===== src/rtl/mux_sel_scheduler.sv =====
// Drives the LED mux select from a debounced manual switch or an auto dwell timer, deferring each change to a both-inputs-low point.
// Latency: 2 cycles from target mismatch to sel update at best, timeout bounds the wait; no backpressure, sel_changed/forced are 1-cycle pulses.
module mux_sel_scheduler #(
    parameter int unsigned DEBOUNCE_CYCLES  = 1_000_000,
    parameter int unsigned DWELL_CYCLES     = 150_000_000,
    parameter int unsigned HANDOVER_TIMEOUT = 50_000_000
) (
    input  logic CLOCK_50,
    input  logic RESET_N,
    input  logic i0,
    input  logic i1,
    input  logic mode_sw,
    input  logic sel_sw,
    output logic sel,
    output logic switching,
    output logic sel_changed,
    output logic forced
);

    localparam logic [31:0] DEB_LAST   = 32'(DEBOUNCE_CYCLES - 1);
    localparam logic [31:0] DWELL_LAST = 32'(DWELL_CYCLES - 1);
    localparam logic [31:0] TMO_LAST   = 32'(HANDOVER_TIMEOUT - 1);

    typedef enum logic {ST_HOLD, ST_WAIT} state_t;

    logic        mode_s1_q, mode_s2_q, mode_db_q;
    logic        sel_s1_q, sel_s2_q, sel_db_q;
    logic [31:0] mode_cnt_q, sel_cnt_q;
    logic        mode_upd, sel_upd;

    logic [31:0] dwell_q;
    logic [31:0] tmo_q;
    state_t      state_q;
    logic        sel_q, switching_q, sel_changed_q, forced_q;

    logic        target;
    logic        safe_pt;
    logic        commit;

    assign mode_upd = (mode_s2_q != mode_db_q) && (mode_cnt_q == DEB_LAST);
    assign sel_upd  = (sel_s2_q != sel_db_q) && (sel_cnt_q == DEB_LAST);

    // Synchronizers and debouncers for both slide switches
    always_ff @(posedge CLOCK_50 or negedge RESET_N) begin
        if (!RESET_N) begin
            mode_s1_q  <= 1'b0;
            mode_s2_q  <= 1'b0;
            mode_db_q  <= 1'b0;
            mode_cnt_q <= '0;
            sel_s1_q   <= 1'b0;
            sel_s2_q   <= 1'b0;
            sel_db_q   <= 1'b0;
            sel_cnt_q  <= '0;
        end else begin
            mode_s1_q <= mode_sw;
            mode_s2_q <= mode_s1_q;
            sel_s1_q  <= sel_sw;
            sel_s2_q  <= sel_s1_q;

            if (mode_s2_q == mode_db_q) begin
                mode_cnt_q <= '0;
            end else if (mode_upd) begin
                mode_db_q  <= mode_s2_q;
                mode_cnt_q <= '0;
            end else begin
                mode_cnt_q <= mode_cnt_q + 32'd1;
            end

            if (sel_s2_q == sel_db_q) begin
                sel_cnt_q <= '0;
            end else if (sel_upd) begin
                sel_db_q  <= sel_s2_q;
                sel_cnt_q <= '0;
            end else begin
                sel_cnt_q <= sel_cnt_q + 32'd1;
            end
        end
    end

    always_comb begin
        target = sel_q;
        if (!mode_db_q) begin
            target = sel_db_q;
        end else if (dwell_q == DWELL_LAST) begin
            target = ~sel_q;
        end
    end

    assign safe_pt = !i0 && !i1;
    assign commit  = (state_q == ST_WAIT) && (target != sel_q)
                     && (safe_pt || (tmo_q == TMO_LAST));

    // Dwell only advances while holding in auto mode; it parks at its last value until the toggle commits
    always_ff @(posedge CLOCK_50 or negedge RESET_N) begin
        if (!RESET_N) begin
            dwell_q <= '0;
        end else if (mode_upd || commit) begin
            dwell_q <= '0;
        end else if (mode_db_q && (state_q == ST_HOLD) && (dwell_q != DWELL_LAST)) begin
            dwell_q <= dwell_q + 32'd1;
        end
    end

    always_ff @(posedge CLOCK_50 or negedge RESET_N) begin
        if (!RESET_N) begin
            state_q       <= ST_HOLD;
            sel_q         <= 1'b0;
            switching_q   <= 1'b0;
            sel_changed_q <= 1'b0;
            forced_q      <= 1'b0;
            tmo_q         <= '0;
        end else begin
            sel_changed_q <= 1'b0;
            forced_q      <= 1'b0;
            case (state_q)
                ST_HOLD: begin
                    if (target != sel_q) begin
                        state_q     <= ST_WAIT;
                        switching_q <= 1'b1;
                        tmo_q       <= '0;
                    end
                end
                ST_WAIT: begin
                    // Abort wins over commit when the request is withdrawn
                    if (target == sel_q) begin
                        state_q     <= ST_HOLD;
                        switching_q <= 1'b0;
                    end else if (safe_pt || (tmo_q == TMO_LAST)) begin
                        state_q       <= ST_HOLD;
                        switching_q   <= 1'b0;
                        sel_q         <= ~sel_q;
                        sel_changed_q <= 1'b1;
                        forced_q      <= !safe_pt;
                    end else begin
                        tmo_q <= tmo_q + 32'd1;
                    end
                end
                default: begin
                    state_q     <= ST_HOLD;
                    switching_q <= 1'b0;
                end
            endcase
        end
    end

    assign sel         = sel_q;
    assign switching   = switching_q;
    assign sel_changed = sel_changed_q;
    assign forced      = forced_q;

endmodule

===== config.mk =====
export PLATFORM = asap7
export DESIGN_NAME = mux_sel_scheduler
export DESIGN_NICKNAME = d
export VERILOG_FILES = /design/src/rtl/mux_sel_scheduler.sv
export SDC_FILE = /design/constraint.sdc
export NUM_CORES = 1
export LEC_CHECK = 0
export BUFFER_PORTS_ARGS = -buffer_cell BUFx2_ASAP7_75t_R
export CORE_ASPECT_RATIO = 0.5
export CORE_UTILIZATION = 58
export CORNER = BC
export CTS_BUF_LIST = BUFx8_ASAP7_75t_R
export DETAILED_ROUTE_END_ITERATION = 8
export GPL_ROUTABILITY_DRIVEN = 0
export GPL_TIMING_DRIVEN = 0
export PLACE_DENSITY = 0.79
export SYNTH_ARGS = -nofsm -noshare
export SYNTH_HDL_FRONTEND = slang
export SYNTH_SLANG_ARGS = --single-unit

===== constraint.sdc =====
# times in ps, capacitances in fF
create_clock -name CLOCK_50 -period 270 [get_ports CLOCK_50]
set_input_delay 27 -clock CLOCK_50 [delete_from_list [all_inputs] [get_ports CLOCK_50]]
set_output_delay 27 -clock CLOCK_50 [all_outputs]
set_load 1 [all_outputs]

# Yosys cells after proc, flatten, opt, wreduce, memory -nomap -nowiden

Cells that the tools add are included.
Widths: inputs -> output; s select.

Register bits after elaboration: 139
Latch bits: 0
Bits in writable memories: 0
Memory bits (read-only): 0
Bits of input ports: 6
Word-level logic and storage cells: 83
Memories kept: 0

Add/subtract/negate cells: 4
$mul: 0
Div/mod/pow operators: 0
Order comparisons: 0
Equal/unequal tests: 15
Shifts and indexed selects: 0
Multiplexer cells: 26
Bitwise operators: 5
Reductions and logical operators: 18

Operator list:

| kind                  | count |
|---|---|
| $mux 32               | 9 |
| $add 32x1->32 const B | 4 |
| $eq 32x20->1 const B  | 2 |
| $pmux 32 s2           | 1 |
| $eq 32x26->1 const B  | 1 |
| $eq 32x28->1 const B  | 1 |
| $ne 32x28->1 const B  | 1 |
| $mux 1                | 14 |
| $logic_and 1x1->1     | 7 |
| $ne 2x2->1 const B    | 3 |
| $reduce_and 2->1      | 3 |
| $reduce_and 3->1      | 2 |
| $not 1->1             | 5 |
| $pmux 1 s2            | 2 |
| $eq 1x1->1            | 3 |
| $logic_not 1->1       | 3 |
| $ne 1x1->1            | 3 |
| $ne 3x1->1 const B    | 1 |
| $logic_or 1x1->1      | 2 |
| $reduce_bool 2->1     | 1 |

# Longest topological paths before layout

Gate-level depths: netlist (run 1).

Word-level depth: 8
Gate-level depth with buffers: 9
Depth with buffers taken out: 7

# Worst setup path after synthesis (run 1)

No wires, ideal clock.

Path kind: register -> register
Start: register sel_cnt_q[0]
End: register sel_cnt_q[30]
Setup time: 14.6 ps
Data arrival time: 291.6 ps
Path slack: -36.2 ps
Stages on the path, launching flop included: 9
Path buffers: 1
Path through: DFFASRHQNx1 > OR5x1 > OR3x1 > BUFx6f > OR4x2 > OR4x2 > OR5x1 > XOR2x2 > AND2x2

Longest elaborated chain between the ends: 4

RTL lines:

| element                                               | line | RTL |
|---|---|---|
| start: declaration                                    | 28   | `logic [31:0] mode_cnt_q, sel_cnt_q;` |
| start signal: assignment                              | 75   | `sel_cnt_q <= sel_cnt_q + 32'd1;` |
| branches (longest 2 deep; another with $add 32x1->32) | n/a  |  |
| $mux 32 (*)                                           | 71   | `end else if (sel_upd) begin` |
| $mux 32 (*)                                           | 69   | `if (sel_s2_q == sel_db_q) begin` |

Mark *: on every way between the ends.
A chain may end at the register's enable or synchronous reset.

# Final worst setup path (run 1)

Start: register sel_cnt_q[4]
End: register sel_cnt_q[30]

The elaborated chain is that of the path after synthesis.

==> out/summary.txt, run 1 <==
post-synthesis sequential area ratio = 52.2%
area grow syn2layout = 18.3%
kind of critical path = flop to flop
Reg-to-Reg Start = sel_cnt_q[4]
YS warnings = 1
drt wl/cell = 1.84 microns
# nets final = 864
area share of fa/ha/maj cells after synthesis = 0.130%
XOR/XNOR share of the synthesized area = 4.93%
CTS Root Cell = BUFx8
Synth Cell Area = 101 sq um
HPWL Detailed = 1.17 mm
CP max FO = 4
ANT cells = 0
CTS Buffer Depth = 2
static leakage = 60.4 nW
most frequent cell after synthesis = DFFASRHQNx1
violated checks = negative setup slack
synthesized instance count = 635
period utilization = 102%
RSZ-0062 raised after global routing = true
status = finished, violations left
vias in the first global route = 6145
Skew-Pair Late Insertion Delay = 48 ps
final setup margin = -6.42 ps
die area = 234 sq um
Yosys top cell by area = DFFASRHQNx1
Tot Pwr = 0.00143 W
area post-placement = 110 sq um
vias after detailed routing = 6888
Total Routed Length = 1.72 mm
Finished Cell Area = 119 sq um
max_cap viols = 0
# fillers = 833
First-pass DRT Iterations = 4
proportion of layout cells with a drive suffix above 1 = 27.8%
total CTS buffers = 17
Die X-Extent = 20.7 microns
largest cells by area after synthesis = DFFASRHQNx1 52%, AND3x1 7.5%, OAI21x1 5.3%, NAND2x1 5.0%, OR3x1 4.9%
Fin Hold WS = 1.06 ps
simple-gate share of the synthesized area = 32.1%
CTS sink cnt = 139
R2R Setup Slk = -6 ps
Async SR Flop Fraction = 100%
Slowest-stage cell, CP = DFFASRHQNx1
Least-Margin Pin Slew = 112 ps
Power Dens Cells = 11900 nW/um^2
Slew headroom = 64.9%
CP Cell Sequence = OR5x1 > OR3x1 > OR4x2 > OR4x2 > OR5x1 > XOR2x2 > AND2x2
ANT nets after route = 0
worst path required time = 304 ps
# port buffers = 9
Arr. time, crit path = 310 ps
top-level I/O count = 10
TritonCTS clock tree = done
Tot GR Track Use = 9.21%
synthesized area per cell = 0.159 sq um
largest family of logic cells by synthesized area = simple AND/OR/NAND/NOR gates
height of the chip = 11.3 microns
peak supply drop = 5.59 mV
crit-path max cell delay = 44 ps
Initial Utilization = 59.2%
Synth top area share = 52.2%
worst min path class = input pin to async pin
grt ovf = 0
prevailing post-synth register cell = DFFASRHQNx1
first-pass GRT wire length = 2.82 mm
worst clock skew = 4.29 ps
routed vias/inst = 7.36
startpoint types = flop
DRT iter0 DRCs = 179
setup violators final = 3
fin crit period = 276 ps
Post-route DRC = 0
Slew Limit Fails = 0
Distinct cells, synth = 28
largest net degree at the start of global routing = 52
Core Util, Final = 70.0%
Worst Setup SP = sel_cnt_q[4]
std cell rows = 34
pre-CTS WS = -47.7 ps
endpoint class of the critical path = flop
core area = 171 sq um
Fin. Hold Viols = 0
synth cell count leaders = 139 x DFFASRHQNx1, 86 x AND3x1, 58 x NAND2x1
Max Clk Rate = 3620 MHz
clock slew at reported path FFs = 13 ps
flop and latch count out of synthesis = 139
post-synthesis compound-gate area fraction = 7.98%
H-tree Lvls = 4
area by class of cell:
class	count	area, sq um	share of cell area, %
tie	139	6.08	5.09
multi-input combinational	450	45.7	38.3
buffer	19	1.69	1.42
inverter	25	1.09	0.916
clock buffer	18	3.15	2.64
tap	68	1.98	1.66
clock inverter	11	0.904	0.757
sequential	139	52.7	44.1
timing repair buffer	67	6.09	5.10
power breakdown:
group | total [W] | switching, W | internal [W]
logic | 0.000307 | 0.000182 | 0.000125
clock network | 0.000629 | 0.000306 | 0.000322
registers | 0.000490 | 0.0000148 | 0.000475
cells in the final DEF, fill, tap and decap left out, types with 3 or more instances in the layout:
cell type / synthesis / final
AND2x2: 32 / 32
AND3x1: 86 / 86
AND4x1: 12 / 12
AND5x1: 9 / 9
AOI21x1: 5 / 5
BUFx2: 19 / 28
BUFx3: 0 / 52
BUFx6f: 1 / 3
BUFx8: 0 / 18
DFFASRHQNx1: 139 / 139
INVx1: 25 / 25
INVx2: 0 / 3
INVx5: 0 / 4
NAND2x1: 58 / 57
NOR2x1: 9 / 8
OA211x2: 11 / 11
OA21x2: 6 / 6
OAI21x1: 46 / 46
OR2x2: 27 / 27
OR2x4: 4 / 4
OR3x1: 56 / 53
OR3x2: 0 / 3
OR3x4: 5 / 5
OR4x1: 32 / 31
OR4x2: 2 / 3
OR5x1: 14 / 14
TIEHIx1: 1 / 139
XNOR2x2: 5 / 5
XOR2x2: 26 / 26
path summary, 6_finish.rpt:
check                           cells past startpoint       endpoint
max in group asynchronous                           4  sel_cnt_q[29]
worst max-delay path                                7  sel_cnt_q[30]
min in group CLOCK_50                               3      mode_s1_q
worst max register to register                      7  sel_cnt_q[30]
worst min-delay path                                2      tmo_q[24]
worst min register to register                      1      mode_s2_q
what timing repair did:
action	CTS	global route
cloned	0	1
hold buffers	8	0
pin swaps	10	17
resized for setup	6	9
setup endpoints to repair	62	50
endpoints found under the hold margin	45	0
setup buffers	31	16
flip-flops by register name, indices dropped and copies added, names as in the netlist:
name	count
mode_cnt_q	32
mode_s2_q	1
state_q	1
switching	1
forced	1
sel_s1_q	1
mode_db_q	1
dwell_q	32
tmo_q	32
sel_db_q	1
sel_cnt_q	32
sel_changed	1
sel_s2_q	1
sel	1
mode_s1_q	1
critical path: cells and delay by family, from the launching register on:
family	cells	cell delay (ps)
xor gates and xnor gates	1	29
and+or+nand+nor	6	189
DFF	1	44
routing by layer:
layer | routed length (microns) | track usage, %
M2 | 640 | 21.1
M3 | 904 | 19.7
M4 | 153 | 2.08
M5 | 24 | 2.06
M6 | 0 | 0
M7 | 0 | 0
stage by stage:
step                setup TNS, ps  std cells
finish                      -7.70        936
global route                -25.2        936
CTS                         -59.2        920
detailed placement           -518        852
global placement             -425        850
floorplan                   -96.5        773
logic make-up (layout without fill, tap and decap cells):
| logic type | count (synthesis) | after routing |
|---|---|---|
| and+or+nand+nor | 349 | 349 |
| DFF | 139 | 139 |
| AOI/OAI and AO/OA | 69 | 69 |
| buffers and inverters | 45 | 140 |
| xor gates and xnor gates | 31 | 31 |
| adders and majority gates | 1 | 1 |
| other | 1 | 139 |
Power figures use the tool's default switching activity.
==> inputs of run 2 (changes only) <==
==> constraint.sdc (replaced) <==
# times in ps, capacitances in fF
create_clock -name CLOCK_50 -period 270 [get_ports CLOCK_50]
set_input_delay 13.5 -clock CLOCK_50 [delete_from_list [all_inputs] [get_ports CLOCK_50]]
set_output_delay 13.5 -clock CLOCK_50 [all_outputs]
set_load 1 [all_outputs]
==> run 2 against run 1 <==
Compared with the run above:
- the flow still finishes with violations (negative setup slack)
- maximum frequency down 0.15%
- flip-flop and latch count unchanged
- total power up 0.14%
- largest power group unchanged
==> out/summary.txt, run 2 (synthesis results as in run 1) <==
R2R Setup Slk = -7 ps
critical hold path startpoint = i0
DR WL M3 = 914 microns
first-pass GRT wire length = 2.83 mm
worst clock skew = 3.89 ps
P_int = 0.000924 W
core area = 171 sq um
# nets final = 872
switching power = 0.000503 W
period utilization = 103%
Slew Limit Fails = 0
Slowest-stage cell, CP = OR5x1
DRT iter0 DRCs = 182
Setup TNS = -8.00 ps
most frequent cells in the layout = 139 x DFFASRHQNx1, 139 x TIEHIx1, 86 x AND3x1
Least-Margin Pin Slew = 143 ps
height of the chip = 11.3 microns
Core Util, Final = 70.4%
Sw Ratio = 35.2%
CTS Buffer Depth = 2
total CTS buffers = 17
startpoint types = flop
Total Routed Length = 1.73 mm
Fin. Hold Viols = 0
status = finished, violations left
wire length on M2 = 643 microns
H-tree Lvls = 4
# port buffers = 9
Clk pwr share = 44.0%
kind of critical path = flop to flop
M4 Routed Length = 149 microns
setup violators final = 2
Finished Cell Area = 120 sq um
Power Dens Cells = 11900 nW/um^2
sequential share of power = 34.3%
Skew-Pair Late Insertion Delay = 48 ps
vias after detailed routing = 6873
worst path required time = 303 ps
Comb pwr share = 21.7%
static leakage = 60.8 nW
drt wl/cell = 1.83 microns
CP Cell Sequence = OR5x1 > OR3x1 > OR4x2 > OR4x2 > OR5x1 > XOR2x2 > AND2x2
Arr. time, crit path = 310 ps
fin crit period = 277 ps
Tot GR Track Use = 9.25%
Reg-to-Reg Start = sel_cnt_q[4]
ANT cells = 0
max_cap viols = 0
worst min path class = input pin to flop
endpoint class of the critical path = flop
Hold Path Stages = 4
Finished Layout Cells = 944
vias in the first global route = 6181
CTS sink cnt = 139
Post-route DRC = 0
violated checks = negative setup slack
Max Clk Rate = 3610 MHz
std cell rows = 34
TritonCTS clock tree = done
ANT nets after route = 0
dpl cells = 852
clock slew at reported path FFs = 13 ps
sink of the worst hold path = forced
routed vias/inst = 7.28
First-pass DRT Iterations = 4
Initial Utilization = 59.2%
Slew headroom = 55.3%
Top delay family on crit path = simple AND/OR/NAND/NOR gates
area grow syn2layout = 18.9%
grt ovf = 0
proportion of layout cells with a drive suffix above 1 = 28.4%
top-level I/O count = 10
CP max FO = 4
Reg2Reg Depth = 7
RSZ-0062 raised after global routing = true
reg-to-reg endpoint = sel_cnt_q[30]
Worst Path Buf+Inv = 0
area post-placement = 110 sq um
Die X-Extent = 20.7 microns
die area = 234 sq um
HPWL Detailed = 1.17 mm
largest net degree at the start of global routing = 52
CTS Root Cell = BUFx8
crit-path max cell delay = 44 ps
peak supply drop = 5.61 mV
pre-CTS WS = -47.7 ps
final setup margin = -6.83 ps
[run 2: changes by cell type in the layout (fill, tap and decap cells not counted)]
cell | previous run | this run
BUFx2 | 28 | 36
[run 2: how the worst max path moves through the flow]
stage	slack [ps]	cells after the start	end	from
detailed placement	-48	8	sel_cnt_q[30]	sel_cnt_q[1]
global placement	-46	8	sel_cnt_q[30]	sel_cnt_q[1]
CTS	-15	8	sel_cnt_q[30]	sel_cnt_q[3]
finish	-7	7	sel_cnt_q[30]	sel_cnt_q[4]
floorplan	-34	8	sel_cnt_q[30]	sel_cnt_q[1]
global route	-11	7	sel_cnt_q[30]	sel_cnt_q[4]
[run 2: layout make-up]
cell class / count / area [sq um]
sequential: 139 / 52.7
fill: 828 / 50.5
multi-input combinational: 450 / 45.7
timing repair buffer: 75 / 6.68
tie: 139 / 6.08
clock buffer: 18 / 3.15
tap: 68 / 1.98
buffer: 19 / 1.69
inverter: 25 / 1.09
clock inverter: 11 / 0.904
[run 2: repair_timing]
item / 4_1_cts / 5_1_grt
setup buffers: 31 / 16
hold buffers: 16 / 0
pin swaps: 10 / 17
cloned: 0 / 1
hold endpoints to repair: 45 / 0
endpoints found under the setup margin: 62 / 50
resized for setup: 6 / 9
[run 2: stage by stage]
stage | power (W) | hold WS, ps
finish | 0.00143 | 6.63
detailed placement | 0.000764 | 14.7
global placement | 0.000758 | 14.5
CTS | 0.00141 | 3.41
floorplan | 0.000706 | -3.40
global route | 0.00147 | 5.02
[run 2: power groups by stage]
stage	combinational (W)	clock, W	sequential [W]
after global routing	0.000322	0.000655	0.000490
final	0.000309	0.000628	0.000490
after global placement	0.000248	0	0.000510
after CTS	0.000288	0.000631	0.000490
after floorplan	0.000199	0	0.000507
after detailed placement	0.000254	0	0.000510
[run 2: worst reg2reg max path: cells and delay by family, from the launching register on]
kind,cells,stage delay [ps]
simple gates,6,190
flops,1,44
xor+xnor,1,29
[run 2: per-layer routing]
metal,global-route usage (%),up-vias,part of all wire (%)
M1,-,2584,-
M2,21.2,3895,37
M7,0,-,0
M3,19.8,369,53
M5,2.09,0,1.4
M6,0,0,0
M4,2.07,25,8.6
